## src/rtl/wb_pkg.sv

```systemverilog
// Shared definitions for the writeback stage: load encodings,
// producer indices and the result bundle passed to the write port.
package wb_pkg;

    localparam logic [2:0] F3_LB  = 3'd0;
    localparam logic [2:0] F3_LH  = 3'd1;
    localparam logic [2:0] F3_LW  = 3'd2;
    localparam logic [2:0] F3_LBU = 3'd4;
    localparam logic [2:0] F3_LHU = 3'd5;

    localparam int SRC_LOAD   = 0;
    localparam int SRC_MULDIV = 1;
    localparam int SRC_ALU    = 2;

    typedef logic [1:0] src_idx_t;

    typedef struct packed {
        logic [4:0]  rd;
        logic [31:0] data;
    } wb_res_t;

    // Round-robin successor over the three producers.
    function automatic src_idx_t rr_next(src_idx_t i);
        return (i == 2'd2) ? 2'd0 : i + 2'd1;
    endfunction

    function automatic logic f3_ok(logic [2:0] f);
        return f == F3_LB || f == F3_LH || f == F3_LW ||
               f == F3_LBU || f == F3_LHU;
    endfunction

endpackage

```

## src/rtl/writeback_arbiter_if.sv

```systemverilog
// Producer handshakes into the writeback stage and the
// register file write port it drives.
interface writeback_arbiter_if;

    logic        l_valid;
    logic        l_ready;
    logic [4:0]  l_rd;
    logic [31:0] l_word;
    logic [2:0]  l_funct3;
    logic [1:0]  l_addr;

    logic        m_valid;
    logic        m_ready;
    logic [4:0]  m_rd;
    logic [31:0] m_data;

    logic        a_valid;
    logic        a_ready;
    logic [4:0]  a_rd;
    logic [31:0] a_data;

    logic [4:0]  wreg;
    logic [31:0] wdata;
    logic        wen;
    logic        retire;

    modport master (
        output l_valid, l_rd, l_word, l_funct3, l_addr,
        output m_valid, m_rd, m_data,
        output a_valid, a_rd, a_data,
        input  l_ready, m_ready, a_ready,
        input  wreg, wdata, wen, retire
    );

    modport slave (
        input  l_valid, l_rd, l_word, l_funct3, l_addr,
        input  m_valid, m_rd, m_data,
        input  a_valid, a_rd, a_data,
        output l_ready, m_ready, a_ready,
        output wreg, wdata, wen, retire
    );

endinterface

```

## src/rtl/wb_load_format.sv

```systemverilog
// Load data lane extract and sign/zero extension; purely combinational
// so a forwarding path can share it.
module wb_load_format (
    input  logic [31:0] l_word,
    input  logic [2:0]  l_funct3,
    input  logic [1:0]  l_addr,
    output logic [31:0] data
);
    import wb_pkg::*;

    logic [7:0]  b;
    logic [15:0] h;

    always_comb begin
        b = l_word[7:0];
        unique case (l_addr)
            2'd0: b = l_word[7:0];
            2'd1: b = l_word[15:8];
            2'd2: b = l_word[23:16];
            2'd3: b = l_word[31:24];
            default: b = l_word[7:0];
        endcase
    end

    // addr[0] is ignored for halfwords; misalignment traps earlier.
    assign h = l_addr[1] ? l_word[31:16] : l_word[15:0];

    always_comb begin
        data = '0;
        case (l_funct3)
            F3_LB:   data = {{24{b[7]}}, b};
            F3_LBU:  data = {24'b0, b};
            F3_LH:   data = {{16{h[15]}}, h};
            F3_LHU:  data = {16'b0, h};
            F3_LW:   data = l_word;
            default: data = '0;
        endcase
    end

endmodule

```

## src/rtl/writeback_arbiter.sv

```systemverilog
// Writeback stage: round-robin pick of one producer per cycle and a
// registered register-file write plus retire pulse.
module writeback_arbiter #(
    parameter int NSRC = 3
) (
    input logic            clk,
    input logic            reset_n,
    writeback_arbiter_if.slave bus
);
    import wb_pkg::*;

    logic [31:0]     ld_data;
    logic [NSRC-1:0] valid;
    logic [NSRC-1:0] gnt;
    wb_res_t         res [NSRC];
    wb_res_t         sel;
    src_idx_t        ptr;
    src_idx_t        gidx;

    wb_load_format u_fmt (
        .l_word   (bus.l_word),
        .l_funct3 (bus.l_funct3),
        .l_addr   (bus.l_addr),
        .data     (ld_data)
    );

    assign valid = {bus.a_valid, bus.m_valid, bus.l_valid};

    assign res[SRC_LOAD]   = '{rd: bus.l_rd, data: ld_data};
    assign res[SRC_MULDIV] = '{rd: bus.m_rd, data: bus.m_data};
    assign res[SRC_ALU]    = '{rd: bus.a_rd, data: bus.a_data};

    // Walk ptr, ptr+1, ptr+2 and take the first valid source.
    always_comb begin
        src_idx_t idx;
        gnt  = '0;
        gidx = ptr;
        idx  = ptr;
        for (int k = 0; k < NSRC; k++) begin
            if (reset_n && gnt == '0 && valid[idx]) begin
                gnt[idx] = 1'b1;
                gidx     = idx;
            end
            idx = rr_next(idx);
        end
    end

    assign bus.l_ready = gnt[SRC_LOAD];
    assign bus.m_ready = gnt[SRC_MULDIV];
    assign bus.a_ready = gnt[SRC_ALU];

    always_comb begin
        sel = '0;
        unique case (1'b1)
            gnt[SRC_LOAD]:   sel = res[SRC_LOAD];
            gnt[SRC_MULDIV]: sel = res[SRC_MULDIV];
            gnt[SRC_ALU]:    sel = res[SRC_ALU];
            default:         sel = '0;
        endcase
    end

    always_ff @(posedge clk) begin
        if (!reset_n) begin
            ptr        <= '0;
            bus.wen    <= 1'b0;
            bus.retire <= 1'b0;
            bus.wreg   <= '0;
            bus.wdata  <= '0;
        end else if (gnt != '0) begin
            ptr        <= rr_next(gidx);
            bus.wreg   <= sel.rd;
            bus.wdata  <= sel.data;
            bus.wen    <= (sel.rd != 5'd0);
            bus.retire <= 1'b1;
        end else begin
            bus.wen    <= 1'b0;
            bus.retire <= 1'b0;
        end
    end

`ifndef SYNTHESIS
    // The issue scoreboard should make duplicate live rds impossible.
    always @(posedge clk) begin
        if (reset_n) begin
            if (bus.l_ready && !f3_ok(bus.l_funct3))
                $display("wb_arbiter: error: bad load funct3 %0d",
                         bus.l_funct3);
            for (int i = 0; i < NSRC; i++)
                for (int j = i + 1; j < NSRC; j++)
                    if (valid[i] && valid[j] &&
                        res[i].rd != 5'd0 && res[i].rd == res[j].rd)
                        $display("wb_arbiter: error: rd %0d from src %0d and %0d",
                                 res[i].rd, i, j);
        end
    end
`endif

endmodule
```

## src/flat_wrapper.sv

```systemverilog
// flat-port wrapper written by rule: the top's interface ports become plain ports
module writeback_arbiter_flat import wb_pkg::*;
#(
    parameter int NSRC = 3
)
  (clk, reset_n, bus_l_valid, bus_l_rd, bus_l_word, bus_l_funct3, bus_l_addr, bus_m_valid, bus_m_rd, bus_m_data, bus_a_valid, bus_a_rd, bus_a_data, bus_l_ready, bus_m_ready, bus_a_ready, bus_wreg, bus_wdata, bus_wen, bus_retire);
  writeback_arbiter_if bus_i ();
  input logic clk;
  input logic reset_n;
  input wire logic [$bits(bus_i.l_valid)-1:0] bus_l_valid;
  input wire logic [$bits(bus_i.l_rd)-1:0] bus_l_rd;
  input wire logic [$bits(bus_i.l_word)-1:0] bus_l_word;
  input wire logic [$bits(bus_i.l_funct3)-1:0] bus_l_funct3;
  input wire logic [$bits(bus_i.l_addr)-1:0] bus_l_addr;
  input wire logic [$bits(bus_i.m_valid)-1:0] bus_m_valid;
  input wire logic [$bits(bus_i.m_rd)-1:0] bus_m_rd;
  input wire logic [$bits(bus_i.m_data)-1:0] bus_m_data;
  input wire logic [$bits(bus_i.a_valid)-1:0] bus_a_valid;
  input wire logic [$bits(bus_i.a_rd)-1:0] bus_a_rd;
  input wire logic [$bits(bus_i.a_data)-1:0] bus_a_data;
  output wire logic [$bits(bus_i.l_ready)-1:0] bus_l_ready;
  output wire logic [$bits(bus_i.m_ready)-1:0] bus_m_ready;
  output wire logic [$bits(bus_i.a_ready)-1:0] bus_a_ready;
  output wire logic [$bits(bus_i.wreg)-1:0] bus_wreg;
  output wire logic [$bits(bus_i.wdata)-1:0] bus_wdata;
  output wire logic [$bits(bus_i.wen)-1:0] bus_wen;
  output wire logic [$bits(bus_i.retire)-1:0] bus_retire;
  assign bus_i.l_valid = bus_l_valid;
  assign bus_i.l_rd = bus_l_rd;
  assign bus_i.l_word = bus_l_word;
  assign bus_i.l_funct3 = bus_l_funct3;
  assign bus_i.l_addr = bus_l_addr;
  assign bus_i.m_valid = bus_m_valid;
  assign bus_i.m_rd = bus_m_rd;
  assign bus_i.m_data = bus_m_data;
  assign bus_i.a_valid = bus_a_valid;
  assign bus_i.a_rd = bus_a_rd;
  assign bus_i.a_data = bus_a_data;
  assign bus_l_ready = bus_i.l_ready;
  assign bus_m_ready = bus_i.m_ready;
  assign bus_a_ready = bus_i.a_ready;
  assign bus_wreg = bus_i.wreg;
  assign bus_wdata = bus_i.wdata;
  assign bus_wen = bus_i.wen;
  assign bus_retire = bus_i.retire;
  writeback_arbiter #(.NSRC(NSRC)) u_core (.clk(clk), .reset_n(reset_n), .bus(bus_i));
endmodule
```

## config.mk

```make
export PLATFORM = ihp-sg13g2
export DESIGN_NAME = writeback_arbiter_flat
export DESIGN_NICKNAME = d
export VERILOG_FILES = /design/src/rtl/wb_pkg.sv /design/src/rtl/writeback_arbiter_if.sv /design/src/rtl/wb_load_format.sv /design/src/rtl/writeback_arbiter.sv /design/src/flat_wrapper.sv
export SDC_FILE = /design/constraint.sdc
export NUM_CORES = 1
export LEC_CHECK = 0
export BUFFER_PORTS_ARGS = -buffer_cell sg13g2_buf_2
export CAP_MARGIN = 20
export CORE_ASPECT_RATIO = 0.9
export CORE_UTILIZATION = 49
export DETAILED_ROUTE_END_ITERATION = 8
export PLACE_DENSITY = 0.87
export SETUP_SLACK_MARGIN = 0.15
export SKIP_CTS_REPAIR_TIMING = 1
export SLEW_MARGIN = 30
export SYNTH_ARGS = -nofsm -noshare
export SYNTH_HDL_FRONTEND = slang
export SYNTH_SLANG_ARGS = --single-unit
```

## constraint.sdc

```tcl
create_clock -name clk -period 1.15 [get_ports clk]
set_input_delay 0.115 -clock clk [delete_from_list [all_inputs] [get_ports clk]]
set_output_delay 0.115 -clock clk [all_outputs]
set_load 0.1 [all_outputs]
```

==> flow_summary.toml, run 1 <==
[status]
status = "finished, violations left"
violations = "negative setup slack"

[global_routing]
grt_remaining_overflow = 0
antenna_found_initial = 0
grt_pass1_wl_mm = 23.8
grtUsageTotal_pct = 11.0
first_global_vias = 3499
grt_max_degree = 9

[timing]
finalSetupViolCount = 13
finClkSkew_ns = 0.00534
max_slew_margin_pct = 89.2
hold_violations = 0
setup_total_negative_slack_ns = -0.485
rsz_0062_raised_after_global_routing = "yes"
max_clock_freq_mhz = 820
fanout_violations = 0
slew_viol_final = 0
final_cycle_utilization_of_the_critical_path_pct = 106
final.min_clock_period_ns = 1.22
transition_at_the_pin_with_the_smallest_max_transition_slack_ns = 0.271
postLayoutSetupSlackWorst_ns = -0.0689

[logic_synthesis]
synthesized_area_fraction_occupied_by_ao_oa_aoi_and_oai_cells_pct = 26.9
syn_inst = 342
netlist-cell-type-count = 30
synthesis.yosys.warnings = 1
synth_simple_gate_area_share_pct = 17.2
postSynthRegisterBits = 41
muxShareOfSynthArea_pct = 6.43
syn_area_per_cell_um2 = 15.5
synth-xor-area-share_pct = 0
synth_comb_area_leader = "compound AO/OA/AOI/OAI gates"
mapped_cell_area_mm2 = 0.00531
synth_ff_type = "sg13g2_dfrbpq_1"
sequential_element_share_of_the_synthesized_area_pct = 37.9

[worst_setup_path]
cp_top_family = "buffers and inverters"
cp-startpoint = "u_core.ptr[1]"
worst_setup_path_start_kind = "flop"
crit_path_cell_trace = "a21o_1 -> a221oi_1 -> buf_2 -> buf_8 -> buf_16"
cpPeakStageDelay_ns = 0.22
reg2reg_from = "u_core.ptr[1]"
critPathRequiredTime_ns = 1.03
cp-end-kind = "output port"
critical_path.n_buffers_inverters = 3
setup.worst_path.class = "flop to output port"
slowest_cell_on_the_critical_path = "sg13g2_dfrbpq_2"
worst-path-max-fanout = 7
worst-endpoint-arrival_ns = 1.10

[min_path]
worstHoldPathType = "primary input to flop"
hold_path_startpoint = "bus_a_data[14]"

[drt]
drt-total-wl_mm = 16.6
detail_route.vias_per_cell = 6.00
drt_iter0_drc = 335
drcViolationCount = 0
post_route_antenna_net_violation_count = 0
first_pass_iters = 4
dr_total_vias = 3614
routed_wire_length_per_instance_um = 27.6

[floorplanning]
fp.coreArea_mm2 = 0.0103
tapcell.inserted = 0
floorplan.io_pins = 163
initial_core_util_pct = 51.3
dieHeight_um = 134
die-area_mm2 = 0.0194
die_width_um = 145
std_cell_rows = 25

[layout]
final_layout_size_suffix_gt1_share_pct = 36.4
layout-area-overhead-vs-synth_pct = 47.5
final_net_count = 718
antenna_cells_inserted = 0
filler_cells_inserted = 482
multi_input_comb_area_mm2 = 0.00269
regArea_mm2 = 0.00201

[power]
total_leakage_power_nw = 222
totalPowerFinal_w = 0.00419
power_per_cell_area_mw_per_mm2 = 536
vdd_ir_drop_max_mv = 7.13

[clock_tree]
numClockSinks = 41
clockRootBuffer = "sg13g2_buf_4"
cts.path.max_buffers = 2
number_of_buffers_created_by_cts = 9
cts_tree = "built"
path_clk_slew_ns = 0.05
clk-insertion-delay-late_ns = 0.23
h-tree-depth = 3

[flow_run]
max-cap-violations = 0

[placement]
detailed_placer_s_ending_hpwl_mm = 13.8
gpl.final_weighted_congestion = 0.591
io_buffer_count = 162
[report_power, final]
part | switching, W | internal, W | total [W]
combinational | 0.000896 | 0.000476 | 0.00137
sequential | 0.0000521 | 0.00210 | 0.00215
clock | 0.000361 | 0.000306 | 0.000668
total | 0.00131 | 0.00288 | 0.00419
[worst min-delay path, delay by kind of cell]
kind | cells | cell delay, ns
AOI/OAI and AO/OA | 1 | 0.04
and+or+nand+nor | 1 | 0.03
buffers and inverters | 1 | 0.05
[state kept, by name, summed over array words and instances (netlist names)]
name	cells
u_core.bus.wdata	32
u_core.ptr	2
u_core.bus.wen	1
u_core.bus.wreg	5
u_core.bus.retire	1
[cell usage in the layout (no fill, tap or decap), drive strengths merged]
master	n
a21o	6
mux4	8
nand2b	8
nand3	58
a221oi	13
and4	4
a21oi	25
o21ai	62
a22oi	34
nor2b	4
nand4	1
inv	24
or2	3
nor2	2
dfrbpq	41
mux2	2
tiehi	41
buf	248
nand2	9
and2	7
nand3b	2
[synthesized netlist by cell type, types with 9 or more instances]
| cell type | count | area [µm²] |
|---|---|---|
| sg13g2_dfrbpq_1 | 41 | 2010 |
| sg13g2_buf_1 | 12 | 87.1 |
| sg13g2_a22oi_1 | 34 | 369 |
| sg13g2_nand3_1 | 58 | 526 |
| sg13g2_inv_1 | 16 | 87.1 |
| sg13g2_buf_2 | 9 | 81.6 |
| sg13g2_o21ai_1 | 62 | 562 |
| sg13g2_a21oi_1 | 24 | 218 |
| sg13g2_a221oi_1 | 13 | 189 |
| sg13g2_buf_8 | 9 | 212 |
[metal layers]
metal	GRT usage (%)	up-vias	wire, µm
Metal2	28.1	1670	8630
Metal1	-	1801	-
Metal3	17.0	141	7140
Metal4	0.293	2	810
Metal5	0	-	6
[per-stage QoR]
step | instance area (µm²) | setup slack, ns | utilization [%] | hold WS, ns | cells
2_1_floorplan | 5640 | 0.125 | - | 0.242 | 382
3_3_place_gp | 7260 | 0.0475 | 70.2 | 0.291 | 563
3_5_place_dp | 7260 | -0.119 | 70.2 | 0.295 | 564
4_1_cts | 7430 | -0.208 | 71.9 | 0.0663 | 580
5_1_grt | 7830 | -0.164 | 75.7 | 0.0559 | 602
6_report | 7830 | -0.0689 | 75.7 | 0.0767 | 602
[cells by family (layout without fill, tap and decap cells)]
kind of cell	Yosys count	in the layout
compound gates	140	140
simple gates	98	98
buf+inv	52	272
flops	41	41
mux	10	10
other cells	1	41
[path summary, 6_finish.rpt]
path                           to  slack, ns  depth (start not counted)
max                   bus_m_ready      -0.07                          5
max reg2reg  u_core.bus.wdata[24]      -0.05                          8
min reg2reg    u_core.bus.wreg[2]       0.30                          2
min          u_core.bus.wdata[14]       0.08                          3
[final cells by class]
| class | count | area share (%) |
|---|---|---|
| tie cells | 41 | 3.80 |
| clock buffers | 9 | 1.67 |
| repair buffers | 239 | 32.8 |
| inverters | 17 | 1.21 |
| multi-input cells | 248 | 34.3 |
| flip-flops and latches | 41 | 25.7 |
| clock inverters | 7 | 0.487 |
Power figures use the tool's default switching activity.
==> run 2, diff against run 1 <==
Settings changed: CORE_UTILIZATION 49 to 44, PLACE_DENSITY 0.87 to 0.83.
Clock period 1.15 ns to 1.1 ns, I/O delays scaled along.
==> flow_summary.toml, run 2 (synthesized netlist as in run 1, its figures left out) <==
[power]
netSwitchingFraction_pct = 31.2
total_leakage_power_nw = 298
vdd_ir_drop_max_mv = 12.0
totalPowerFinal_w = 0.00443
clock_power_share_pct = 15.8
netSwitchingPower_w = 0.00138
cell_internal_power_w = 0.00305
p_comb_share_pct = 33.3
power_per_cell_area_mw_per_mm2 = 553
seq_power_share_pct = 50.9

[flow_run]
max-cap-violations = 0

[layout]
final_net_count = 724
most_frequent_cells_in_the_layout = "sg13g2_buf_2, sg13g2_o21ai_1, sg13g2_nand3_1"
number_of_flip_flops_in_the_largest_register = 32
layout-area-overhead-vs-synth_pct = 51.0
final_area_mm2 = 0.00801
final_layout_size_suffix_gt1_share_pct = 37.5
most_frequent_standard_cell_in_the_layout_excluding_fill_and_tap_cells = "sg13g2_buf_2"
leading_registers_by_flop_count = "u_core.bus.wdata x32, u_core.bus.wreg x5, u_core.ptr x2"
antenna_cells_inserted = 0
largest_register = "u_core.bus.wdata"
filler_cells_inserted = 601

[worst_setup_path]
worst_setup_path_start_kind = "flop"
cp-end-kind = "flop"
critPathRequiredTime_ns = 1.18
setup.worst_path.class = "flop to flop"
worst-endpoint-arrival_ns = 1.33
ff2ff_setup_slack_ns = -0.15
r2r_cells = 8
worst-path-max-fanout = 7

[timing]
final.min_clock_period_ns = 1.25
finalHoldWorstSlack_ns = 0.0829
fanout_violations = 0
hold_violations = 0
slew_viol_final = 0
finalSetupViolCount = 41
transition_at_the_pin_with_the_smallest_max_transition_slack_ns = 0.270
finClkSkew_ns = 0.00864
max_slew_margin_pct = 89.2
postLayoutSetupSlackWorst_ns = -0.153
rsz_0062_raised_after_global_routing = "yes"
max_clock_freq_mhz = 798
final_cycle_utilization_of_the_critical_path_pct = 114

[floorplanning]
floorplan.io_pins = 163
die-area_mm2 = 0.0210
tapcell.inserted = 0
dieHeight_um = 139
initial_core_util_pct = 45.1
die_width_um = 151
fp.coreArea_mm2 = 0.0118
std_cell_rows = 27

[placement]
gpl.final_weighted_congestion = 0.616
dpl_cell_area_mm2 = 0.00738
dpl_worst_slack_ns = -0.122
detailed_placer_s_ending_hpwl_mm = 14.2
io_buffer_count = 162

[drt]
post_route_antenna_net_violation_count = 0
drt_iter0_drc = 294
drt-total-wl_mm = 17.1
drcViolationCount = 0
routed_wire_length_per_instance_um = 28.1
first_pass_iters = 4
detail_route.vias_per_cell = 5.86
dr_total_vias = 3564

[clock_tree]
clockRootBuffer = "sg13g2_buf_4"
h-tree-depth = 3
number_of_buffers_created_by_cts = 9
cts_tree = "built"
cts.path.max_buffers = 2
clk-insertion-delay-late_ns = 0.23
path_clk_slew_ns = 0.05
numClockSinks = 41

[global_routing]
antenna_found_initial = 0
grt_remaining_overflow = 0
grtUsageTotal_pct = 10.4
grt_max_degree = 9
first_global_vias = 3601
grt_pass1_wl_mm = 24.5

[min_path]
holdPathStages = 3
worstHoldPathType = "primary input to flop"

[status]
status = "finished, violations left"
violations = "negative setup slack"
==> run 2: changes by cell type in the layout (fill, tap and decap cells not counted) <==
cell / before / now
sg13g2_inv_1: 23 / 22
sg13g2_inv_2: 1 / 2
sg13g2_buf_16: 5 / 8
sg13g2_a21oi_2: 1 / 3
sg13g2_buf_4: 14 / 15
sg13g2_a21oi_1: 24 / 22
sg13g2_nand2_2: 1 / 4
sg13g2_buf_1: 39 / 42
sg13g2_nand2_1: 8 / 5
sg13g2_buf_2: 172 / 171
==> run 2: worst max-delay path, stage by stage, from the launching register on <==
cell and delay [ns]:
sg13g2_dfrbpq_2 0.21, sg13g2_a21o_1 0.11, sg13g2_a221oi_1 0.11, sg13g2_buf_2 0.12
sg13g2_buf_8 0.09, sg13g2_buf_16 0.08, sg13g2_a22oi_1 0.10, sg13g2_and4_1 0.16
sg13g2_nand4_1 0.13
==> run 2: final timing paths <==
kind / start / endpoint
worst max-delay path: u_core.ptr[1] / u_core.bus.wen
worst min register to register: u_core.bus.wreg[1] / u_core.bus.wreg[1]
worst max register to register: u_core.ptr[1] / u_core.bus.wen
worst min-delay path: bus_a_data[13] / u_core.bus.wdata[13]
==> run 2: final cells by class <==
type	count	area, µm²	area share [%]
Inverter	17	96.2	1.20
Timing Repair Buffer	245	2730	34.1
Sequential cell	41	2010	25.1
Tie cell	41	298	3.71
Clock inverter	7	38.1	0.475
Clock buffer	9	131	1.63
Multi-Input combinational cell	248	2710	33.8
==> run 2: routing by layer <==
metal / GRT usage (%) / routed length [µm]
Metal4: 0.854 / 1040
Metal2: 24.9 / 8570
Metal3: 16.6 / 7500
Metal5: 0 / 0
==> run 2: metrics by stage <==
step	setup TNS, ns	std cells	utilization, %
detailed placement	-2.61	575	62.8
floorplan	0	382	-
CTS	-3.43	591	64.2
global placement	-1.02	575	62.8
global route	-6.14	608	68.2
finish	-3.67	608	68.2
==> run 2: power groups by stage <==
stage / Clock, W / Combinational (W) / Sequential (W)
floorplan: 0 / 0.000439 / 0.00277
global placement: 0 / 0.00134 / 0.00227
detailed placement: 0 / 0.00136 / 0.00227
CTS: 0.000708 / 0.00136 / 0.00225
global route: 0.000777 / 0.00155 / 0.00226
finish: 0.000700 / 0.00148 / 0.00225
==> run 3, diff against run 2 <==
==> constraint.sdc (replaced) <==
create_clock -name clk -period 1.1 [get_ports clk]
set_input_delay 0 -clock clk [delete_from_list [all_inputs] [get_ports clk]]
set_output_delay 0 -clock clk [all_outputs]
set_load 0.1 [all_outputs]
==> flow_summary.toml, run 3 (synthesized netlist as in run 1, its figures left out) <==
[drt]
drcViolationCount = 0
dr_total_vias = 3915
routed_wire_length_per_instance_um = 29.9
detail_route.vias_per_cell = 6.16
drt-total-wl_mm = 19.0
drt_iter0_drc = 409
post_route_antenna_net_violation_count = 0
first_pass_iters = 5

[layout]
number_of_flip_flops_in_the_largest_register = 32
layout-area-overhead-vs-synth_pct = 58.6
most_frequent_standard_cell_in_the_layout_excluding_fill_and_tap_cells = "sg13g2_buf_2"
antenna_cells_inserted = 0
most_frequent_cells_in_the_layout = "sg13g2_buf_2, sg13g2_o21ai_1, sg13g2_nand3_1"
final_net_count = 752
final_layout_size_suffix_gt1_share_pct = 34.7
filler_cells_inserted = 529
final_area_mm2 = 0.00842
leading_registers_by_flop_count = "u_core.bus.wdata x32, u_core.bus.wreg x5, u_core.ptr x2"
largest_register = "u_core.bus.wdata"
finish.cell_count_without_fillers = 636

[power]
clock_power_share_pct = 15.6
p_comb_share_pct = 34.1
netSwitchingPower_w = 0.00141
totalPowerFinal_w = 0.00449
vdd_ir_drop_max_mv = 6.92
cell_internal_power_w = 0.00308
total_leakage_power_nw = 290
power_per_cell_area_mw_per_mm2 = 533
seq_power_share_pct = 50.2
netSwitchingFraction_pct = 31.3

[timing]
finClkSkew_ns = 0.00621
setup_total_negative_slack_ns = -0.622
max_clock_freq_mhz = 845
transition_at_the_pin_with_the_smallest_max_transition_slack_ns = 0.300
final_cycle_utilization_of_the_critical_path_pct = 108
hold_violations = 1
postLayoutSetupSlackWorst_ns = -0.0833
max_slew_margin_pct = 88.0
fanout_violations = 0
finalHoldWorstSlack_ns = -0.00554
finalSetupViolCount = 22
rsz_0062_raised_after_global_routing = "yes"
final.min_clock_period_ns = 1.18
slew_viol_final = 0

[clock_tree]
h-tree-depth = 3
path_clk_slew_ns = 0.05
numClockSinks = 41
cts.path.max_buffers = 2
cts_tree = "built"
clockRootBuffer = "sg13g2_buf_4"
clk-insertion-delay-late_ns = 0.23
number_of_buffers_created_by_cts = 9

[floorplanning]
std_cell_rows = 27
tapcell.inserted = 0
die_width_um = 151
fp.coreArea_mm2 = 0.0118
dieHeight_um = 139
initial_core_util_pct = 45.1
die-area_mm2 = 0.0210
floorplan.io_pins = 163

[placement]
dp_cells = 567
dpl_worst_slack_ns = -0.0867
io_buffer_count = 162
gpl.final_weighted_congestion = 0.599
detailed_placer_s_ending_hpwl_mm = 14.3
dpl_cell_area_mm2 = 0.00728

[worst_setup_path]
critPathRequiredTime_ns = 1.18
worst_setup_path_start_kind = "flop"
worst-path-max-fanout = 7
r2r_cells = 7
ff2ff_setup_slack_ns = -0.08
setup.worst_path.class = "flop to flop"
worst-endpoint-arrival_ns = 1.27
cp-end-kind = "flop"

[global_routing]
first_global_vias = 3489
grt_pass1_wl_mm = 24.6
grtUsageTotal_pct = 10.4
grt_remaining_overflow = 0
grt_max_degree = 9
antenna_found_initial = 0

[status]
status = "finished, violations left"
violations = "negative hold slack, negative setup slack"

[flow_run]
max-cap-violations = 0

[min_path]
holdPathStages = 3
worstHoldPathType = "primary input to flop"
run 3: changes by cell type in the layout (fill, tap and decap cells not counted), sizes merged:
cell,change
buf,-16
dlygate4sd3,+44
run 3: layout make-up:
cell class,instances,area [µm²],share of cell area [%]
Clock buffer,9,131,1.55
Multi-Input combinational cell,248,2690,32.0
Inverter,17,94.3,1.12
Sequential cell,41,2010,23.9
Timing Repair Buffer,273,3150,37.4
Tie cell,41,298,3.54
Clock inverter,7,38.1,0.453
run 3: path summary, 6_finish.rpt:
| kind | startpoint | end |
|---|---|---|
| worst min-delay path | bus_m_data[17] | u_core.bus.wdata[17] |
| worst max register to register | u_core.ptr[1] | u_core.bus.wen |
| worst min register to register | u_core.bus.wreg[0] | u_core.bus.wreg[0] |
| worst max-delay path | u_core.ptr[1] | u_core.bus.wen |
run 3: through the flow:
stage / util, % / hold slack, ns
floorplan: - / 0.127
global placement: 61.9 / 0.190
detailed placement: 61.9 / 0.196
CTS: 63.4 / -0.0491
global route: 71.6 / -0.00108
finish: 71.6 / -0.00554
run 3: power by group through the flow:
| stage | logic (W) | registers (W) | clock network (W) |
|---|---|---|---|
| 2_1_floorplan | 0.000439 | 0.00277 | 0 |
| 5_1_grt | 0.00161 | 0.00226 | 0.000781 |
| 4_1_cts | 0.00135 | 0.00225 | 0.000717 |
| 3_3_place_gp | 0.00132 | 0.00227 | 0 |
| 3_5_place_dp | 0.00135 | 0.00228 | 0 |
| 6_report | 0.00153 | 0.00226 | 0.000702 |
run 3: critical path, cell delays in order, from the launching register on:
cell             delay (ns)
sg13g2_dfrbpq_2        0.22
sg13g2_a21o_1          0.12
sg13g2_a221oi_1        0.07
sg13g2_buf_2           0.11
sg13g2_buf_8           0.09
sg13g2_a22oi_1         0.11
sg13g2_and4_1          0.18
sg13g2_nand4_1         0.13
run 3: per-layer routing:
metal	vias up	wire [µm]	GRT usage, %	part of all wire (%)
Metal3	240	7800	16.2	41
Metal4	13	1620	0.235	8.5
Metal1	1869	-	-	-
Metal2	1793	9490	26.4	50
Metal5	-	80	0	0.42
